## src/rtl/mem_wb_stage_pkg.sv

```systemverilog
// Shared encodings for the MEM/WB pipeline stage.
// Writeback source select and stage FSM states.
package mem_wb_stage_pkg;

    localparam int CNT_W = 16;

    typedef enum logic [1:0] {
        WB_SEL_ALU  = 2'b00,
        WB_SEL_MEM  = 2'b01,
        WB_SEL_LINK = 2'b10,
        WB_SEL_RSVD = 2'b11
    } wb_sel_e;

    typedef enum logic {
        ST_RUN    = 1'b0,
        ST_HALTED = 1'b1
    } wb_state_e;

endpackage

```

## src/rtl/mem_wb_stage_wb_mux.sv

```systemverilog
// Writeback source selector.
// Pure 4:1 combinational mux.
module wb_mux #(
    parameter int DATA_W = 16
) (
    input  logic [1:0]        sel,
    input  logic [DATA_W-1:0] alu_i,
    input  logic [DATA_W-1:0] mem_i,
    input  logic [DATA_W-1:0] link_i,
    input  logic [DATA_W-1:0] rsvd_i,
    output logic [DATA_W-1:0] data_o
);

    import mem_wb_stage_pkg::*;

    // select the value written back to the register file
    always_comb begin
        data_o = rsvd_i;
        unique case (sel)
            WB_SEL_ALU:  data_o = alu_i;
            WB_SEL_MEM:  data_o = mem_i;
            WB_SEL_LINK: data_o = link_i;
            default:     data_o = rsvd_i;
        endcase
    end

endmodule

```

## src/rtl/mem_wb_stage.sv

```systemverilog
// MEM/WB pipeline register, writeback drive,
// halt FSM and retired-instruction counter.
module mem_wb_stage #(
    parameter int DATA_W = 16,
    parameter int REG_AW = 3
) (
    input  logic              clk,
    input  logic              rst_n,
    input  logic              stall,
    input  logic              flush,
    input  logic              in_valid,
    input  logic              reg_write,
    input  logic [1:0]        wb_sel,
    input  logic [REG_AW-1:0] rd_addr,
    input  logic              is_halt,
    input  logic [DATA_W-1:0] read_data,
    input  logic [DATA_W-1:0] mem_alu_result,
    input  logic [DATA_W-1:0] link_addr,
    output logic              wb_en,
    output logic [REG_AW-1:0] wb_addr,
    output logic [DATA_W-1:0] wb_data,
    output logic              halted,
    output logic [15:0]       retired_count
);

    import mem_wb_stage_pkg::*;

    logic              valid_q, valid_d;
    logic              reg_write_q, reg_write_d;
    logic [1:0]        wb_sel_q, wb_sel_d;
    logic [REG_AW-1:0] rd_q, rd_d;
    logic              halt_q, halt_d;
    logic [DATA_W-1:0] mem_q, mem_d;
    logic [DATA_W-1:0] alu_q, alu_d;
    logic [DATA_W-1:0] link_q, link_d;
    wb_state_e         state_q, state_d;
    logic [CNT_W-1:0]  retired_count_q, retired_count_d;
    logic              retire;

    // pipeline register next value: flush beats stall, halt kills valid
    always_comb begin
        valid_d     = valid_q;
        reg_write_d = reg_write_q;
        wb_sel_d    = wb_sel_q;
        rd_d        = rd_q;
        halt_d      = halt_q;
        mem_d       = mem_q;
        alu_d       = alu_q;
        link_d      = link_q;
        if (flush) begin
            valid_d = 1'b0;
        end else if (!stall) begin
            valid_d     = in_valid;
            reg_write_d = reg_write;
            wb_sel_d    = wb_sel;
            rd_d        = rd_addr;
            halt_d      = is_halt;
            mem_d       = read_data;
            alu_d       = mem_alu_result;
            link_d      = link_addr;
        end
        if (state_q == ST_HALTED) begin
            valid_d = 1'b0;
        end
    end

    // pipeline register
    always_ff @(posedge clk or negedge rst_n) begin
        if (!rst_n) begin
            valid_q     <= 1'b0;
            reg_write_q <= 1'b0;
            wb_sel_q    <= 2'b00;
            rd_q        <= '0;
            halt_q      <= 1'b0;
            mem_q       <= '0;
            alu_q       <= '0;
            link_q      <= '0;
        end else begin
            valid_q     <= valid_d;
            reg_write_q <= reg_write_d;
            wb_sel_q    <= wb_sel_d;
            rd_q        <= rd_d;
            halt_q      <= halt_d;
            mem_q       <= mem_d;
            alu_q       <= alu_d;
            link_q      <= link_d;
        end
    end

    // FSM state register
    always_ff @(posedge clk or negedge rst_n) begin
        if (!rst_n) begin
            state_q <= ST_RUN;
        end else begin
            state_q <= state_d;
        end
    end

    // FSM next state: a live HALT leaving the stage stops the core
    always_comb begin
        state_d = state_q;
        if (state_q == ST_RUN && valid_q && halt_q && !stall) begin
            state_d = ST_HALTED;
        end
    end

    // FSM outputs
    always_comb begin
        halted = (state_q == ST_HALTED);
    end

    // an entry retires when it leaves the register, even if flushed behind
    always_comb begin
        retire          = (state_q == ST_RUN) && valid_q && (!stall || flush);
        retired_count_d = retired_count_q;
        if (retire) begin
            retired_count_d = retired_count_q + 16'd1;
        end
    end

    // retired-instruction counter, wraps silently
    always_ff @(posedge clk or negedge rst_n) begin
        if (!rst_n) begin
            retired_count_q <= '0;
        end else begin
            retired_count_q <= retired_count_d;
        end
    end

    // writeback enable and address straight off the register
    always_comb begin
        wb_en = valid_q && reg_write_q && (rd_q != '0) &&
                !halt_q && !halted;
        wb_addr       = rd_q;
        retired_count = retired_count_q;
    end

    wb_mux #(
        .DATA_W (DATA_W)
    ) u_wb_mux (
        .sel    (wb_sel_q),
        .alu_i  (alu_q),
        .mem_i  (mem_q),
        .link_i (link_q),
        .rsvd_i ({DATA_W{1'b0}}),
        .data_o (wb_data)
    );

endmodule

```

## config.mk

```make
export PLATFORM = asap7
export DESIGN_NAME = mem_wb_stage
export DESIGN_NICKNAME = d
export VERILOG_FILES = /design/src/rtl/mem_wb_stage_pkg.sv /design/src/rtl/mem_wb_stage_wb_mux.sv /design/src/rtl/mem_wb_stage.sv
export SDC_FILE = /design/constraint.sdc
export NUM_CORES = 1
export LEC_CHECK = 0
export BUFFER_PORTS_ARGS = -buffer_cell BUFx4_ASAP7_75t_R
export CAP_MARGIN = 20
export CORE_MARGIN = 2
export CORE_UTILIZATION = 55
export CORNER = BC
export DETAILED_ROUTE_END_ITERATION = 12
export PLACE_DENSITY_LB_ADDON = 0.08
export SLEW_MARGIN = 25
export SYNTH_ARGS = -nofsm -noshare
export SYNTH_HDL_FRONTEND = slang
export SYNTH_SLANG_ARGS = --single-unit
```

## constraint.sdc

```tcl
# times in ps, capacitances in fF
create_clock -name clk -period 240 [get_ports clk]
set_input_delay 0 -clock clk [delete_from_list [all_inputs] [get_ports clk]]
set_output_delay 0 -clock clk [all_outputs]
set_load 2 [all_outputs]
```

==> results of run 1 <==
through the flow:
stage | setup WS, ps | hold WS, ps
floorplan | 50.61 | -16.90
CTS | 20.90 | -31.73
global route | 8.514 | 0.07759
global placement | 45.59 | 20.29
detailed placement | 43.08 | 20.44
finish | 20.46 | -0.3117
routing by layer:
layer / share of wire, % / GRT usage, % / vias to the layer above
M7: 0 / 0 / -
M2: 29 / 16.05 / 2511
M1: - / - / 1733
M5: 4.7 / 3.035 / 0
M6: 0 / 0 / 0
M4: 13 / 3.563 / 78
M3: 53 / 17.74 / 433
placed cells by master, fill, tap and decap left out, types with 7 or more instances in the layout:
cell / Yosys / final
AO21x1: 71 / 71
NOR2x1: 56 / 55
TIEHIx1: 1 / 73
BUFx2: 17 / 186
DFFASRHQNx1: 73 / 73
XNOR2x2: 9 / 9
BUFx4: 0 / 96
OR3x1: 7 / 7
NAND2x1: 17 / 17
OA211x2: 16 / 16
INVx1: 58 / 58
cells by family after synthesis:
kind of cell,share of synthesized area [%]
compound gates,16.75
simple gates,17.29
xor+xnor,4.492
flops,53.62
buf+inv,7.768
other cells,0.08475
report_power, final:
part / switching, W / internal, W / leakage (nW) / total [W]
registers: 0.0000488 / 0.000426 / 8.53 / 0.000475
logic: 0.000169 / 0.000251 / 30.4 / 0.000420
clock network: 0.000182 / 0.000121 / 1.17 / 0.000303
total: 0.000400 / 0.000799 / 40.1 / 0.00120
area by class of cell:
type                            count  area [sq um]
Inverter                           59         2.624
Tie cell                           73         3.193
Sequential cell                    73         27.67
Clock inverter                      5        0.4374
Multi-Input combinational cell    203         19.95
Timing Repair Buffer              278         23.28
Clock buffer                       11         1.123
Tap cell                           70         2.041
Fill cell                         326         10.51
flip-flops by register name (all words and copies together), names as in the netlist:
signal	flops
alu_q	16
halt_q	1
halted	1
link_q	16
mem_q	16
reg_write_q	1
retired_count	16
valid_q	1
wb_addr	3
wb_sel_q	2
repair_timing:
action | CTS | global route
gates resized for setup | 0 | 0
hold endpoints to repair | 130 | 93
hold buffers | 120 | 58
worst paths after layout:
check,slack [ps],depth (start not counted),to
min in group clk,2,5,link_q[6]
max reg2reg,36,5,retired_count[13]
min reg2reg,42,2,retired_count[15]
max,20,4,wb_data[12]
min,-0.3,5,link_q[6]
max in group asynchronous,200,5,halted
worst reg2reg max path: stages, from the launching register on:
cell and delay [ps]:
DFFASRHQNx1 61, INVx4 8, AO211x2 26, OR5x1 46, OR5x1 40, XNOR2x1 11
==> run summary, run 1 <==
Final Util: 88.43%
Setup TNS: 0 ps
M2 wire length: 431 um
RSZ-0062 raised after global routing: no
FMAX: 4.555 GHz
initial drt markers: 125
I/O Pins: 97
Post-Layout Inst Area: 80.32 sq um
Synth Register Bits: 73
via count: 4755
ant diodes: 0
placed cell areas: 65.68 sq um
initial cell density of the core: 56.82%
Layout Skew: 4.290 ps
worst ir drop on vdd: 5.719 mV
Crit Path Max Fanout: 18
Sink Count: 73
pwr dens: 14930 nW/um^2
Yosys top cell area share: 53.62%
slowest cell delay on critical path: 80 ps
Arrival @ worst endpoint: 220 ps
htree depth: 3
CORE AREA: 90.83 sq um
share of layout cells above drive strength 1: 47.15%
CP top delay family: flip-flops
Final Cycle Share: 91.47%
Seq/Total Area, Yosys: 53.62%
min-delay worst type: in -> async
R2R Path Start: halted
die span in y: 13.69 um
total grt overflow: 0
crit start category: flip-flop
most area-hungry cell type in the Yosys netlist: DFFASRHQNx1
Cells after Synth: 354
WL M4: 186 um
synth unique cells: 23
Setup CP Type: reg -> out
first-pass GRT wire length: 2.073 mm
CTS clk-pin slew, worst paths: 32 ps
# nets final: 757
Crit. Startpoint: wb_sel_q[1]
Max Cap Viol: 0
clock tree buffer depth: 2
required time worst endpoint: 240 ps
Static Leak: 40.12 nW
final WL: 1.466 mm
count of input and output buffers: 96
Setup-failing EPs final: 0
top cells by count, synth: 73 x DFFASRHQNx1, 71 x AO21x1, 58 x INVx1
Syn Area/Cell: 0.1458 sq um
DR pass1 iterations: 3
clock latency on the worst-skew pair: 47 ps
CTS root buf: BUFx2
DP Cell Count: 578
FP Rows: 35
Max Slew Vio Count: 0
drt wl/cell: 1.899 um
die width: 13.69 um
Rel. slew slack: 55.63%
Synth warnings: 1
DRT antenna net count: 0
ys flop type: DFFASRHQNx1
largest net degree at the start of global routing: 78
total power: 0.001199 W
fin crit period: 219.5 ps
DRC viols: 0
Vias/cell: 6.159
Slowest-stage cell, CP: DFFASRHQNx1
DP HPWL: 810.3 um
failing checks: negative hold slack
ranking of synthesized cells by area: DFFASRHQNx1 54%, AO21x1 12%, NOR2x1 9.5%, INVx1 4.9%, OA211x2 3.6%
Worst Path Buf+Inv: 2
die area: 187.3 sq um
Slew @ Worst Pin: 142.0 ps
Worst Setup End Kind: primary output
CTS tree: done
synthesized cell area: 51.61 sq um
final non-filler cell total: 772
Fin. Hold Viols: 1
Final Wtd Congestion: 0.5437
Routed M3 length: 778 um
number of global-route vias before repair: 4207
Setup Fix Bufs, Post-CTS: 0
Num CTS Buffers: 9
overall global routing resource usage: 8.294%
Post-Route Hold Slack: -0.3117 ps
most frequent cell after synthesis: DFFASRHQNx1
fraction of registers with async set/reset: 100.0%
critical path, cell by cell: INVx1 > AND2x2 > AO21x1 > BUFx4
status: finished with violations
area grow syn2layout: 55.62%
Power figures use the tool's default switching activity.
==> run 2, diff against run 1 <==
Settings changed: CORE_MARGIN 2 to 1.5, CORE_UTILIZATION 55 to 56, SYNTH_HIERARCHICAL from default to 1, SYNTH_MINIMUM_KEEP_SIZE from default to 0.
==> run 2 against run 1 <==
  * Combinational power increased by 13%
  * Critical path depth is 2 higher
  * Hold slack gained 4.0 ps
  * Maximum frequency decreased by 3.9%
  * Synthesized cell count up 26%
  * Sequential share of layout area shrank 2.9 points
  * Core utilization down 2.7 points
  * Wire length fell by 4.2%
  * Non-clock buffer count rose by 3
  * Register-to-register slack better by 4 ps
  * Critical endpoint is now wb_data[2]
  * The flow now finishes without violations
  * Count of clock-buffer cells in the layout is 3 higher
  * Sequential power down 8.0%
==> run summary, run 2 <==
Worst Path Buf+Inv: 3 (+1)
Seq/Total Area, Yosys: 46.81% (-6.8 points)
synth unique cells: 26 (+13%)
xor/xnor share of the synthesized area: 3.724% (-0.77 points)
Setup TNS: 0 ps (unchanged)
critical path, cell by cell: INVx2 > BUFx3 > NAND2x1 > OA211x2 > NOR2x2 > BUFx4
status: finished clean
overall global routing resource usage: 9.322% (+1.0 points)
post-synthesis compound-gate area fraction: 15.34% (-1.4 points)
most area-hungry cell type in the Yosys netlist: DFFASRHQNx1
largest net degree at the start of global routing: 74 (-5.1%)
M2 wire length: 444 um (+3.0%)
Final Wtd Congestion: 0.5174 (-4.8%)
DRC viols: 0 (unchanged)
share of layout cells above drive strength 1: 45.09% (-2.1 points)
count of input and output buffers: 96 (unchanged)
CP top delay family: buffers and inverters
Slowest-stage cell, CP: DFFASRHQNx1
clock latency on the worst-skew pair: 47 ps (about the same)
DR pass1 iterations: 4 (+1)
most frequent cells in the layout: 188 x BUFx2, 109 x INVx1, 96 x BUFx4
total grt overflow: 0 (unchanged)
number of global-route vias before repair: 4757 (+13%)
Fin. Hold Viols: 0 (-1)
Setup-failing EPs final: 0 (unchanged)
Worst Setup End Kind: primary output
min-delay worst type: in -> reg
area grow syn2layout: 48.56%
die area: 176.2 sq um (-5.9%)
Setup CP Type: reg -> out
footprint of the multi-input gates: 24.09 sq um (+21%)
most frequent cell after synthesis: INVx1
Final Cycle Share: 95.23% (+3.8 points)
ranking of synthesized cells by area: DFFASRHQNx1 47%, AO21x1 8.4%, NOR2x1 8.4%, INVx1 8.1%, OA211x2 6.5%
via count: 5035 (+5.9%)
Synth Register Bits: 73 (unchanged)
Syn Area/Cell: 0.1329 sq um (-8.9%)
Rel. slew slack: 55.07% (-0.56 points)
CTS tree: done
CORE AREA: 102.5 sq um (+13%)
pwr dens: 13800 nW/um^2 (-7.5%)
FP Rows: 37 (+5.7%)
initial cell density of the core: 57.68% (+0.86 points)
WL M4: 132 um (-29%)
Max Cap Viol: 0 (unchanged)
# nets final: 861 (+14%)
fraction of registers with async set/reset: 100.0% (unchanged)
DRT antenna net count: 0 (unchanged)
FF/Latch Area: 27.67 sq um (unchanged)
die width: 13.27 um (-3.0%)
Arrival @ worst endpoint: 229 ps (+9 ps)
drt wl/cell: 1.598 um (-16%)
Cells after Synth: 445 (+26%)
RSZ-0062 raised after global routing: no
CTS root buf: BUFx2
Static Leak: 44.86 nW (+12%)
Routed M3 length: 753 um (-3.2%)
slowest cell delay on critical path: 52 ps (-28 ps)
crit start category: flip-flop
final non-filler cell total: 879 (+14%)
most common cell after layout, fill and taps aside: BUFx2
Slew @ Worst Pin: 143.8 ps (+1.784 ps)
Layout Skew: 3.724 ps (-0.5653 ps)
synthesized cell area: 59.12 sq um (+15%)
die span in y: 13.27 um (-3.0%)
fraction of the mapped netlist area in simple logic gates: 21.58% (+4.3 points)
clock tree buffer depth: 2 (unchanged)
main combinational cell family by area after synthesis: simple AND/OR/NAND/NOR gates
top cells by count, synth: 110 x INVx1, 73 x DFFASRHQNx1, 57 x AO21x1, 57 x NOR2x1, 34 x NAND2x1
initial drt markers: 131 (+4.8%)
Synth warnings: 33 (+32)
fin crit period: 228.6 ps (+9.022 ps)
Num CTS Buffers: 9 (unchanged)
I/O Pins: 97 (unchanged)
Crit Path Max Fanout: 19 (+1)
required time worst endpoint: 240 ps (about the same)
final WL: 1.405 mm (-4.2%)
DP HPWL: 896.4 um (+11%)
first-pass GRT wire length: 2.197 mm (+6.0%)
Sink Count: 73 (unchanged)
fraction of the mapped netlist area in adder cells: 0% (unchanged)
highest metal used: M5
FMAX: 4.375 GHz (-3.9%)
Max Slew Vio Count: 0 (unchanged)
worst slack at placement: 48.35 ps (+5.266 ps)
CTS clk-pin slew, worst paths: 27 ps (-5 ps)
Vias/cell: 5.728 (-7.0%)
filler instances: 430 (+32%)
Final WS setup: 11.44 ps (-9.022 ps)
worst ir drop on vdd: 6.695 mV (+17%)
Yosys top cell area share: 46.81% (-6.8 points)
DP Cell Count: 686 (+19%)
ant diodes: 0 (unchanged)
ys flop type: DFFASRHQNx1
htree depth: 3 (unchanged)
## run 2: final cells by class
type                       count  share of cell area, %
clock buffer                  14                  1.693
clock inverter                 1                0.09960
inverter                     110                  5.495
multi-input combinational    237                  27.42
sequential                    73                  31.51
tap                           74                  2.457
tie                           89                  4.432
timing repair buffer         281                  26.89
## run 2: per-stage QoR
stage,total power (W),cell area (sq um),util (%),hold WS (ps)
floorplan,0.0007242,62.93,-,-16.90
global placement,0.0008215,73.28,71.49,20.36
detailed placement,0.0008254,73.28,71.49,20.48
CTS,0.001189,85.13,83.06,-30.90
global route,0.001251,87.83,85.69,1.428
finish,0.001212,87.83,85.69,3.654
## run 2: report_power, final
group | internal (W) | total [W] | switching, W
Clock | 0.000142 | 0.000299 | 0.000157
Sequential | 0.000400 | 0.000437 | 0.0000373
Combinational | 0.000266 | 0.000476 | 0.000210
## run 2: cell families after synthesis
family / Yosys count
other: 2
AND/OR/NAND/NOR: 132
buffers and inverters: 133
flip-flops: 73
AO/OA/AOI/OAI: 92
XOR/XNOR: 13
## run 2: final timing paths
| check | from | endpoint | slack (ps) | cells past startpoint |
|---|---|---|---|---|
| hold / removal | in_valid | valid_q | 4 | 5 |
| min in group asynchronous | rst_n | retired_count[3] | 16 | 5 |
| hold reg to reg | retired_count[15] | retired_count[15] | 43 | 2 |
| setup / recovery | wb_sel_q[1] | wb_data[2] | 11 | 6 |
| setup reg to reg | halted | retired_count[13] | 41 | 4 |
| max in group asynchronous | rst_n | link_q[6] | 181 | 5 |
## run 2: routing by layer
| metal | up-vias | track usage, % |
|---|---|---|
| M7 | - | 0 |
| M6 | 0 | 0 |
| M5 | 0 | 3.077 |
| M4 | 78 | 3.172 |
| M3 | 340 | 20.10 |
| M2 | 2648 | 19.01 |
| M1 | 1969 | - |
## run 2: repair_timing
action,4_1_cts,5_1_grt
hold buffers,141,37
endpoints found under the hold margin,131,85
resized for setup,0,0
setup buffers,0,0
setup endpoints to repair,0,0
## run 2: worst min-delay path: stages
cell	delay (ps)
BUFx2	11
BUFx4	17
AO21x1	14
AND3x1	12
BUFx2	13
==> run 3, diff against run 2 <==
Settings changed: ABC_AREA from default to 1, CORE_UTILIZATION 56 to 57.
==> run 3 against run 2 <==
  * First-iteration DRC count down 31%
  * Final cell count grew 12%
  * Sequential share of layout area down 3.6 points
  * Count of clock-buffer cells in the layout unchanged
  * Synthesized cell count is 18% higher
  * Critical path type unchanged
  * Largest power group unchanged
==> run summary, run 3 <==
DR pass1 iterations: 4 (unchanged)
Setup-failing EPs final: 0 (unchanged)
slowest cell delay on critical path: 47 ps (-5 ps)
Max Cap Viol: 0 (unchanged)
Psw: 0.0005932 W (+47%)
total grt overflow: 0 (unchanged)
Layout Skew: 2.516 ps (-1.208 ps)
first-pass GRT wire length: 2.432 mm (+11%)
share of layout cells above drive strength 1: 42.92% (-2.2 points)
Worst Setup End Kind: primary output
status: finished clean
clock share of power: 23.0% (-1.7 points)
ranking of synthesized cells by area: DFFASRHQNx1 41%, NOR2x1 13%, NOR2x2 9.0%, INVx1 8.1%, AO21x1 7.2%
DP Cell Count: 769 (+12%)
Vias/cell: 5.626 (-1.8%)
CTS clk-pin slew, worst paths: 19 ps (-8 ps)
Setup CP Type: reg -> out
# nets final: 959 (+11%)
Slew @ Worst Pin: 119.1 ps (-24.67 ps)
Cells after Synth: 524 (+18%)
initial cell density of the core: 59.39% (+1.7 points)
area grow syn2layout: 45.96%
Arrival @ worst endpoint: 235 ps (+6 ps)
worst slack at placement: 55.94 ps (+7.590 ps)
clock tree buffer depth: 2 (unchanged)
FP Rows: 39 (+5.4%)
die width: 13.91 um (+4.8%)
CTS tree: done
ys flop type: DFFASRHQNx1
Post-Layout Inst Area: 99.09 sq um (+13%)
final non-filler cell total: 982 (+12%)
die span in y: 13.91 um (+4.8%)
critical path, cell by cell: INVx1 > BUFx3 > NOR3x1 > NOR2x2 > NAND2x2 > BUFx4
Syn Area/Cell: 0.1295 sq um (-2.5%)
fraction of registers with async set/reset: 100.0% (unchanged)
Static Leak: 52.35 nW (+17%)
overall global routing resource usage: 9.485% (+0.16 points)
Worst Path Buf+Inv: 3 (unchanged)
Fin. Hold Viols: 0 (unchanged)
Slowest-stage cell, CP: DFFASRHQNx1
number of global-route vias before repair: 5185 (+9.0%)
switch share: 36.61% (+3.2 points)
clock latency on the worst-skew pair: 47 ps (about the same)
Rel. slew slack: 62.79% (+7.7 points)
Sink Count: 73 (unchanged)
most area-hungry cell type in the Yosys netlist: DFFASRHQNx1
largest net degree at the start of global routing: 74 (unchanged)
Seq/Total Area, Yosys: 40.76% (-6.0 points)
Post-Route Hold Slack: 4.343 ps (+0.6895 ps)
Synth warnings: 33 (unchanged)
DRT antenna net count: 0 (unchanged)
worst reg-to-reg setup slack: 52 ps (+11 ps)
Final Wtd Congestion: 0.5411 (+4.6%)
crit start category: flip-flop
pwr dens: 16360 nW/um^2 (+19%)
Synth Register Bits: 73 (unchanged)
most frequent cell after synthesis: INVx1
initial drt markers: 91 (-31%)
ant diodes: 0 (unchanged)
fin crit period: 234.8 ps (+6.259 ps)
Final WS setup: 5.181 ps (-6.259 ps)
most frequent cells in the layout: 179 x BUFx2, 125 x INVx1, 105 x BUFx4
filler instances: 488 (+13%)
CTS root buf: BUFx4
drt wl/cell: 1.631 um (+2.1%)
Comb power frac: 44.2% (+4.9 points)
DP HPWL: 998.6 um (+11%)
sequential power share: 32.8% (-3.2 points)
top cells by count, synth: 125 x INVx1, 101 x NOR2x1, 73 x DFFASRHQNx1
htree depth: 3 (unchanged)
Yosys top cell area share: 40.76% (-6.0 points)
required time worst endpoint: 240 ps (about the same)
CP top delay family: buffers and inverters
count of input and output buffers: 96 (unchanged)
synth unique cells: 26 (unchanged)
Crit Path Max Fanout: 23 (+4)
Internal Power: 0.001027 W (+27%)
Final Cycle Share: 97.84% (+2.6 points)
DRC viols: 0 (unchanged)
die area: 193.6 sq um (+9.9%)
Max Slew Vio Count: 0 (unchanged)
synthesized cell area: 67.88 sq um (+15%)
worst ir drop on vdd: 8.393 mV (+25%)
Num CTS Buffers: 9 (unchanged)
FMAX: 4.259 GHz (-2.7%)
via count: 5525 (+9.7%)
CORE AREA: 114.3 sq um (+12%)
most common cell after layout, fill and taps aside: BUFx2
final WL: 1.602 mm (+14%)
placed cell areas: 82.22 sq um (+12%)
I/O Pins: 97 (unchanged)
min-delay worst type: in -> reg
-- run 3: cell types whose count changed after synthesis, moves of 7 or more --
cell,previous run,this run
NAND2x1,34,24
NAND3x1,0,7
INVx1,110,125
NAND2x2,0,13
OA211x2,33,0
NOR2x1,57,101
NOR2x2,16,42
NOR3x1,0,17
AND3x1,2,17
XNOR2x1,8,0
XOR2x2,0,10
-- run 3: power groups by stage --
stage | Clock (W) | Sequential, W | Combinational, W
finish | 0.000373 | 0.000532 | 0.000716
global route | 0.000390 | 0.000535 | 0.000747
CTS | 0.000371 | 0.000530 | 0.000673
detailed placement | 0 | 0.000540 | 0.000588
global placement | 0 | 0.000538 | 0.000584
floorplan | 0 | 0.000532 | 0.000436
-- run 3: metrics by stage --
step,utilization [%],setup TNS (ps),power [W]
floorplan,-,0,0.0009678
global placement,71.94,0,0.001121
detailed placement,71.94,0,0.001128
CTS,83.88,0,0.001574
global route,86.69,-0.5513,0.001672
finish,86.69,0,0.001621
-- run 3: final timing paths --
kind,startpoint,to,cells past startpoint
worst max-delay path,wb_sel_q[0],wb_data[14],6
worst min-delay path,link_addr[5],link_q[5],5
worst max register to register,halted,retired_count[7],7
worst min register to register,retired_count[14],retired_count[14],1
max in group asynchronous,rst_n,mem_q[13],6
min in group asynchronous,rst_n,alu_q[11],5
-- run 3: timing repair --
action | in CTS | in global routing
hold buffers | 159 | 19
setup buffers | 0 | 19
hold endpoints to repair | 132 | 82
endpoints found under the setup margin | 0 | 16
resized for setup | 0 | 0
-- run 3: layer usage --
layer  track usage (%)  routed length, um
M3               19.96                849
M6                   0                  0
M4               2.967                142
M7                   0                  0
M5               3.130                 60
M2               20.20                550
-- run 3: cell families after synthesis --
kind of cell           after synthesis  synth area share, %
buffers and inverters              151                11.75
AND/OR/NAND/NOR                    224                36.25
XOR/XNOR                            12                2.878
AO/OA/AOI/OAI                       62                8.226
other                                2               0.1289
flip-flops                          73                40.76
-- run 3: layout make-up --
class	count	area (sq um)	share of cell area (%)
well taps	78	2.274	2.295
tie cells	89	3.893	3.929
inverters	129	5.788	5.842
repair buffers	299	25.19	25.43
flip-flops and latches	73	27.67	27.93
clock inverters	2	0.1895	0.1913
multi-input cells	298	32.21	32.50
clock buffers	14	1.866	1.883
-- run 3: worst register-to-register path: cells and delay by family, from the launching register on --
family | cells | stage delay, ps
DFF | 1 | 52
xor gates and xnor gates | 1 | 25
and+or+nand+nor | 4 | 72
buffers and inverters | 2 | 25
